File: config.mk
export PLATFORM = asap7
export DESIGN_NAME = cache_dm_wb_flat
export DESIGN_NICKNAME = d
export VERILOG_FILES = /design/src/rtl/cache_dm_wb_if.sv /design/src/rtl/cache_dm_wb.sv /design/src/flat_wrapper.sv
export SDC_FILE = /design/constraint.sdc
export NUM_CORES = 2
export LEC_CHECK = 0
export ABC_AREA = 1
export BUFFER_PORTS_ARGS = -buffer_cell BUFx4_ASAP7_75t_R
export CAP_MARGIN = 20
export CORE_ASPECT_RATIO = 1.5
export CORE_MARGIN = 1
export CORE_UTILIZATION = 55
export CORNER = TC
export DETAILED_ROUTE_END_ITERATION = 7
export HOLD_SLACK_MARGIN = 2.0
export MAX_ROUTING_LAYER = M5
export PLACE_DENSITY = 0.75
export SYNTH_ARGS = -nofsm -noshare
export SYNTH_HDL_FRONTEND = slang
export SYNTH_SLANG_ARGS = --single-unit
File: constraint.sdc
# times in ps, capacitances in fF
create_clock -name clk -period 560 [get_ports clk]
set_input_delay 112 -clock clk [delete_from_list [all_inputs] [get_ports clk]]
set_output_delay 112 -clock clk [all_outputs]
set_load 1 [all_outputs]
File: src/rtl/cache_dm_wb_if.sv
// Bus bundle between a CPU, the direct-mapped cache and the line-burst adaptor.
// The cache side uses the slave modport; the environment driving it uses master.
interface cache_dm_wb_if;
  logic [31:0]  mem_address;
  logic         mem_read;
  logic         mem_write;
  logic [3:0]   mem_wmask;
  logic [31:0]  mem_wdata;
  logic [31:0]  mem_rdata;
  logic         mem_resp;
  logic [31:0]  pmem_address;
  logic [255:0] pmem_rdata;
  logic [255:0] pmem_wdata;
  logic         pmem_read;
  logic         pmem_write;
  logic         pmem_resp;

  modport slave (
    input  mem_address, mem_read, mem_write, mem_wmask, mem_wdata,
    input  pmem_rdata, pmem_resp,
    output mem_rdata, mem_resp,
    output pmem_address, pmem_wdata, pmem_read, pmem_write
  );

  modport master (
    output mem_address, mem_read, mem_write, mem_wmask, mem_wdata,
    output pmem_rdata, pmem_resp,
    input  mem_rdata, mem_resp,
    input  pmem_address, pmem_wdata, pmem_read, pmem_write
  );
endinterface

File: src/rtl/cache_dm_wb.sv
// Direct-mapped, write-back, write-allocate cache with 32-byte lines.
// Each set holds valid, dirty, tag and a full 256-bit line in flops.
// A miss on a dirty line writes the victim back before filling; after a fill
// the FSM returns to CHECK so the access then completes as an ordinary hit.
module cache_dm_wb #(
  parameter int S_INDEX = 3
) (
  input logic          clk,
  input logic          rst,
  cache_dm_wb_if.slave bus
);

  localparam int NUM_SETS = 1 << S_INDEX;
  localparam int TAG_W    = 27 - S_INDEX;

  localparam logic [1:0] IDLE  = 2'd0;
  localparam logic [1:0] CHECK = 2'd1;
  localparam logic [1:0] WB    = 2'd2;
  localparam logic [1:0] FILL  = 2'd3;

  logic [1:0]          state;
  logic [1:0]          state_next;
  logic [NUM_SETS-1:0] valid;
  logic [NUM_SETS-1:0] dirty;
  logic [TAG_W-1:0]    tag_arr  [NUM_SETS];
  logic [255:0]        line_arr [NUM_SETS];

  logic [S_INDEX-1:0]  index;
  logic [TAG_W-1:0]    req_tag;
  logic [2:0]          word;
  logic [7:0]          word_offset;
  logic [255:0]        cur_line;
  logic [31:0]         cur_word;
  logic [31:0]         merged_word;
  logic                hit;
  logic                is_write;
  logic                write_hit;
  logic                fill_done;

  assign index       = bus.mem_address[S_INDEX+4:5];
  assign req_tag     = bus.mem_address[31:S_INDEX+5];
  assign word        = bus.mem_address[4:2];
  assign word_offset = {word, 5'b0};
  assign cur_line    = line_arr[index];
  assign cur_word    = cur_line[word_offset +: 32];

  // A simultaneous read and write request is serviced as a write.
  assign is_write  = bus.mem_write;
  assign hit       = valid[index] && (tag_arr[index] == req_tag);
  assign write_hit = (state == CHECK) && hit && is_write;
  assign fill_done = (state == FILL) && bus.pmem_resp;

  // Byte-merge the CPU write data into the currently addressed word.
  always_comb begin
    merged_word = cur_word;
    for (int b = 0; b < 4; b++) begin
      if (bus.mem_wmask[b]) begin
        merged_word[b*8 +: 8] = bus.mem_wdata[b*8 +: 8];
      end
    end
  end

  // Next-state logic: hits finish in CHECK, misses go through WB and/or FILL.
  always_comb begin
    state_next = state;
    case (state)
      IDLE: begin
        if (bus.mem_read || bus.mem_write) begin
          state_next = CHECK;
        end
      end
      CHECK: begin
        if (hit) begin
          state_next = IDLE;
        end else if (valid[index] && dirty[index]) begin
          state_next = WB;
        end else begin
          state_next = FILL;
        end
      end
      WB: begin
        if (bus.pmem_resp) begin
          state_next = FILL;
        end
      end
      FILL: begin
        if (bus.pmem_resp) begin
          state_next = CHECK;
        end
      end
      default: state_next = IDLE;
    endcase
  end

  // State register; reset abandons any line transfer in progress.
  always_ff @(posedge clk or posedge rst) begin
    if (rst) begin
      state <= IDLE;
    end else begin
      state <= state_next;
    end
  end

  // Per-set valid/dirty bookkeeping: fills produce clean lines, write hits dirty them.
  always_ff @(posedge clk or posedge rst) begin
    if (rst) begin
      valid <= '0;
      dirty <= '0;
    end else if (fill_done) begin
      valid[index] <= 1'b1;
      dirty[index] <= 1'b0;
    end else if (write_hit) begin
      dirty[index] <= 1'b1;
    end
  end

  // Tag and line storage; not reset, and never written while reset is held.
  always_ff @(posedge clk) begin
    if (!rst) begin
      if (fill_done) begin
        line_arr[index] <= bus.pmem_rdata;
        tag_arr[index]  <= req_tag;
      end else if (write_hit) begin
        line_arr[index][word_offset +: 32] <= merged_word;
      end
    end
  end

  assign bus.mem_resp     = (state == CHECK) && hit;
  assign bus.mem_rdata    = cur_word;
  assign bus.pmem_read    = (state == FILL);
  assign bus.pmem_write   = (state == WB);
  assign bus.pmem_wdata   = cur_line;
  assign bus.pmem_address = (state == WB) ? {tag_arr[index], index, 5'b0}
                                          : {bus.mem_address[31:5], 5'b0};

endmodule

File: src/flat_wrapper.sv
// flat-port wrapper written by rule: the top's interface ports become plain ports
module cache_dm_wb_flat 
#(
  parameter int S_INDEX = 3
)
  (clk, rst, bus_mem_address, bus_mem_read, bus_mem_write, bus_mem_wmask, bus_mem_wdata, bus_pmem_rdata, bus_pmem_resp, bus_mem_rdata, bus_mem_resp, bus_pmem_address, bus_pmem_wdata, bus_pmem_read, bus_pmem_write);
  cache_dm_wb_if bus_i ();
  input logic clk;
  input logic rst;
  input wire logic [$bits(bus_i.mem_address)-1:0] bus_mem_address;
  input wire logic [$bits(bus_i.mem_read)-1:0] bus_mem_read;
  input wire logic [$bits(bus_i.mem_write)-1:0] bus_mem_write;
  input wire logic [$bits(bus_i.mem_wmask)-1:0] bus_mem_wmask;
  input wire logic [$bits(bus_i.mem_wdata)-1:0] bus_mem_wdata;
  input wire logic [$bits(bus_i.pmem_rdata)-1:0] bus_pmem_rdata;
  input wire logic [$bits(bus_i.pmem_resp)-1:0] bus_pmem_resp;
  output wire logic [$bits(bus_i.mem_rdata)-1:0] bus_mem_rdata;
  output wire logic [$bits(bus_i.mem_resp)-1:0] bus_mem_resp;
  output wire logic [$bits(bus_i.pmem_address)-1:0] bus_pmem_address;
  output wire logic [$bits(bus_i.pmem_wdata)-1:0] bus_pmem_wdata;
  output wire logic [$bits(bus_i.pmem_read)-1:0] bus_pmem_read;
  output wire logic [$bits(bus_i.pmem_write)-1:0] bus_pmem_write;
  assign bus_i.mem_address = bus_mem_address;
  assign bus_i.mem_read = bus_mem_read;
  assign bus_i.mem_write = bus_mem_write;
  assign bus_i.mem_wmask = bus_mem_wmask;
  assign bus_i.mem_wdata = bus_mem_wdata;
  assign bus_i.pmem_rdata = bus_pmem_rdata;
  assign bus_i.pmem_resp = bus_pmem_resp;
  assign bus_mem_rdata = bus_i.mem_rdata;
  assign bus_mem_resp = bus_i.mem_resp;
  assign bus_pmem_address = bus_i.pmem_address;
  assign bus_pmem_wdata = bus_i.pmem_wdata;
  assign bus_pmem_read = bus_i.pmem_read;
  assign bus_pmem_write = bus_i.pmem_write;
  cache_dm_wb #(.S_INDEX(S_INDEX)) u_core (.clk(clk), .rst(rst), .bus(bus_i));
endmodule
======== After elaboration in Yosys (flattened, before gate mapping) ========
Memory sizes are Yosys's and may differ from the RTL's.
Index checks and enable logic that the tools add are counted.
word-level totals
  register bits ........................... 18
  memory bits (writable) .................. 2240
  input port bits ......................... 329
  word-level logic and storage cells ...... 570
  memories kept ........................... 2
operators by class
  $add $sub $neg .......................... 1
  magnitude comparators ................... 2
  equal/unequal tests ..................... 7
  shifts and indexed selects .............. 3
  muxes and demuxes ....................... 282
  bitwise logic cells ..................... 260
  reduce and logical (&&, ||, !) cells .... 10
memory list
  memory           words  bits a word  read ports  clocked after memory_dff  write ports  RTL line           text
  u_core.line_arr  8      256          1           0                         1            cache_dm_wb.sv:26  logic [255:0] line_arr [NUM_SETS];
  u_core.tag_arr   8      24           1           0                         1            cache_dm_wb.sv:25  logic [TAG_W-1:0] tag_arr [NUM_SETS];
operators by type and width
  operator                     number
  $mux W1                      266
  $mux W256                    1
  $or A1 B1 Y1                 256
  $shift A32 B10 Y256 const A  1
  $shiftx A256 B9 Y32          1
  $shiftx A32 B10 Y256         1
  $mux W8                      6
  $mux W32                     1
  $eq A24 B24 Y1               1
  $or A8 B8 Y8                 2
  $neg A8 Y10                  1
  $and A8 B8 Y8                1
  $mux W2                      4
  $not A8 Y8                   1
  $pmux W2 S4                  1
  $bmux W1 S3                  2
  $logic_and A1 B1 Y1          6
  $eq A2 B2 Y1 const B         2
  $lt A3 B4 Y1 const B         1
  $ne A2 B2 Y1 const B         2
  $demux W1 S3                 1
  $ge A3 B1 Y1 const B         1
  $reduce_and A3 Y1            1
  $eq A2 B1 Y1 const B         1
  4 further kinds              4

======== Logic depth before layout (Yosys ltp) ========
  depth after elaboration ................. 10
  depth in mapped cells ................... 22
  depth with buffers taken out ............ 17

======== Least setup slack after synthesis ========
No wires, ideal clock.
  path type ............................... in2reg
  from .................................... input bus_mem_address[5]
  to ...................................... memory u_core.line_arr[2][44]
  library setup time ...................... 21.3 ps
  arrival time ............................ 559.7 ps
  required time ........................... 538.7 ps
  setup slack ............................. -21.0 ps
  stages .................................. 19
  path buffers ............................ 5
  path through ............................ BUFx6f > INVx3 > BUFx4f > BUFx4f > NOR2x1 > OAI21x1 > AOI21x1 > OR3x1 > AOI21x1 > NAND2x1 > INVx1 > NAND2x2 > NOR3x2 > NAND3x2 > BUFx6f > OAI21x1 > NAND2x2 > BUFx4f > OAI21x1
between the ends
  longest elaborated chain between the ends .. 10
ends and longest elaborated chain
  element                                                   RTL line            text
  start: declaration                                        flat_wrapper.sv:10  input wire logic [$bits(bus_i.mem_address)-1:0] bus_mem_address;
  branches (longest 10 deep; another with $mem_v2 Z8 W256)  --
  end: declaration                                          cache_dm_wb.sv:26
Parallel ways; which one is timed is not known. The select of a mux whose other input is x is not followed.

======== Worst setup path in the final report ========
  from .................................... input bus_mem_address[5]
  to ...................................... output bus_mem_rdata[9]
between the ends
  longest elaborated chain between the ends .. 2
ends and longest elaborated chain
  element              RTL line            text
  $mem_v2 Z8 W256      --
  $shiftx A256 B9 Y32  cache_dm_wb.sv:45   assign cur_word = cur_line[word_offset +: 32];
  end: declaration     flat_wrapper.sv:17  output wire logic [$bits(bus_i.mem_rdata)-1:0] bus_mem_rdata;
No other way between the ends.

==> out/qor.csv <==
stage;metric;value;unit
outcome;status;complete, but fails checks;
outcome;failing checks;setup timing;
layout;final instance area;2180;um^2
clock_tree;CTS tree;built;
routing;number of DRC markers in iteration 0;2466;
sta;Slew Limit Headroom;0.157;
flow_run;max cap viols;0;
clock_tree;Root Driver;BUFx16f;
placement;DP Area;2030;um^2
sta;Final Slew Violations;0;
sta;Max Fclk;1.60;GHz
sta;Setup violations, final;2106;
routing;DR WL/cell;3.58;um
sta;Final Hold Slack;23.7;ps
layout;# nets final;16800;
synthesis;register area share after synthesis;0.359;
sta;Layout Skew;23.6;ps
synthesis;Distinct cells, synth;44;
worst_setup_path;CP arrival;514;ps
layout;Area growth, synth to finish;18.7;%
synthesis;Synth Cell Area;1840;um^2
worst_setup_path;startpoint types;input port;
placement;gpl congestion;0.758;
min_path;Hold Path Class;input port to async pin;
clock_tree;Clock Path Buffers;3;
synthesis;Synth area leaders;DFFHQNx1 (36%), OAI21x1 (29%), NAND2x1 (7.2%);
layout;share of cells above drive strength 1;0.226;
synthesis;top cell type's share of synthesized area;0.355;
layout;Ant. Diodes;0;
global_routing;M4 Usage GRT;0.0651;
layout;non-filler cells, final;17300;
global_routing;largest net degree at the start of global routing;58;
worst_setup_path;CP max FO;14;
global_routing;GRT overflow;0;
global_routing;GRT Max-Usage Layer;M2;
routing;drt total wl;61800;um
sta;post-route clock period utilization;1.12;
global_routing;M3 Usage GRT;0.410;
global_routing;first-pass GRT wire length;83600;um
synthesis;commonest cells in the netlist;OAI21x1 (4548), INVx1 (2495), DFFHQNx1 (2240), NAND2x1 (1515), BUFx2 (931);
routing;DR DRC count;0;
worst_setup_path;Critical Path RT;448;ps
synthesis;Async S/R FF share, synth;0.00797;
pwr;PD cells;11500;nW/um^2
placement;IO buf count;644;
global_routing;GR Layer Usage M2;0.447;
die;row count;261;
clock_tree;CTS clock-pin slew for the worst setup and hold paths;26;ps
routing;DR vias;147000;
pwr;Worst IR Drop VDD;0.00536;V
die;Die H;72.8;um
routing;drt pass-1 iters;5;
die;die extent in x;49.2;um
pwr;static leakage;2140;nW
placement;Post-DP HPWL;45900;um
synthesis;mean post-synth cell area;0.124;um^2
routing;Via density;8.52;
global_routing;vias in the first global route;120000;
die;core region area;3320;um^2
clock_tree;CTS Buf Count;112;
die;die area;3580;um^2
clock_tree;# clock sinks;2258;
worst_setup_path;Setup CP Type;input port to output pin;
clock_tree;Clock Latency Late Sink;125;ps
sta;minimum clock period;626;ps
global_routing;total track usage;0.256;
die;Ports;652;
synthesis;Main synth FF type;DFFHQNx1;
synthesis;Seq cells post-synth;2258;
clock_tree;H-tree level count;3;
synthesis;top-count cell post-synth;OAI21x1;
sta;Least-Margin Pin Slew;270;ps
placement;# placed instances;16600;
synthesis;synth warn;1;
synthesis;post-synthesis instance total;14800;
sta;RSZ-0062 raised after global routing;true;
layout;fillers;16400;
routing;post-route ant nets;0;
worst_setup_path;Worst setup EP type;output pin;
die;initial core utilization;0.553;
synthesis;cell taking the most area after synthesis;DFFHQNx1;
sta;Final Hold Viols;0;
sta;fin worst setup slack;-66.0;ps
[stage by stage]
step	power, mW	util	TNS [ps]	setup slack (ps)
6_report	25.0	0.657	-36864	-66.0
5_1_grt	25.6	0.657	-34910	-59.5
4_1_cts	24.7	0.645	-1078	-43.4
3_5_place_dp	20.5	0.612	-228357	-141
3_3_place_gp	20.3	0.612	-223442	-139
2_1_floorplan	18.1	-	-5309	-4.97
[routing by layer]
layer  up-vias  wire [um]
M7           -          0
M6           0          0
M5           0       2180
M4        1137      11200
M3       13300      30100
M2       81400      18300
M1       51200          -
[path summary, 6_finish.rpt]
| path | cells past startpoint | endpoint | slack, ps | startpoint |
|---|---|---|---|---|
| min in group clk | 2 | u_core.tag_arr[7][8] | 31 | bus_mem_address[16] |
| worst max register to register | 19 | u_core.line_arr[2][152] | -5 | u_core.tag_arr[0][20] |
| worst min register to register | 1 | u_core.dirty[1] | 56 | u_core.dirty[1] |
| max in group asynchronous | 3 | u_core.valid[1] | 493 | rst |
| worst max-delay path | 14 | bus_mem_rdata[9] | -66 | bus_mem_address[5] |
| worst min-delay path | 3 | u_core.state[0] | 24 | rst |
[kinds of logic (layout without fill, tap and decap cells)]
logic type / after synthesis / after routing / share of synthesized area
AOI/OAI and AO/OA: 5489 / 5489 / 0.350
and+or+nand+nor: 3357 / 3357 / 0.181
DFF: 2258 / 2258 / 0.359
buffers and inverters: 3657 / 5468 / 0.109
other: 2 / 23 / 0.0000476
xor gates and xnor gates: 11 / 11 / 0.000968
[worst max-delay path: stages]
cell and delay, ps:
BUFx12f 15, BUFx12f 23, BUFx3 30, NAND2x2 12, BUFx12f 20, BUFx12f 36, BUFx12f 21, NOR2x2 10
OR3x1 24, OAI21x1 23, NAND3x1 49, NOR2x1 30, NOR2x1 28, BUFx6f 25
[layout by cell type, fill, tap and decap left out, drive strengths merged, types with 171 or more instances in the layout]
cell type | Yosys | layout
BUF | 1159 | 2932
OAI21 | 4548 | 4548
DFFHQN | 2240 | 2240
NAND3 | 360 | 360
AND3 | 203 | 203
AO21 | 228 | 228
OR3 | 171 | 171
OA21 | 194 | 194
NOR2 | 676 | 676
NAND2 | 1670 | 1670
INV | 2498 | 2532
[flip-flops by register name, summed over array words and instances, names as in the netlist]
register,cells
u_core.line_arr,2048
u_core.tag_arr,192
u_core.state,2
u_core.valid,8
u_core.dirty,8
[where the power goes]
part	total, mW	switching, mW	internal, mW	leakage [nW]
Combinational	10.5	6.28	4.24	1530
Clock	4.23	1.78	2.44	101
Sequential	10.3	0.964	9.30	510
Total	25.0	9.02	16.0	2140
[layout make-up]
class	instances	area (um^2)	share of cell area
Tap cell	653	19.0	0.00873
Tie cell	23	1.01	0.000461
Clock buffer	171	60.6	0.0278
Inverter	2498	110	0.0505
Multi-Input combinational cell	8857	992	0.455
Timing Repair Buffer	2761	334	0.153
Sequential cell	2258	660	0.303
Clock inverter	38	4.29	0.00197
[repair_timing]
item / 4_1_cts / 5_1_grt
hold buffers: 1 / 0
setup endpoints to repair: 316 / 1673
endpoints found under the hold margin: 3 / 0
gates resized for setup: 503 / 303
pin swaps: 292 / 245
setup buffers: 227 / 188
gates cloned: 14 / 39
Power figures use the tool's default switching activity.
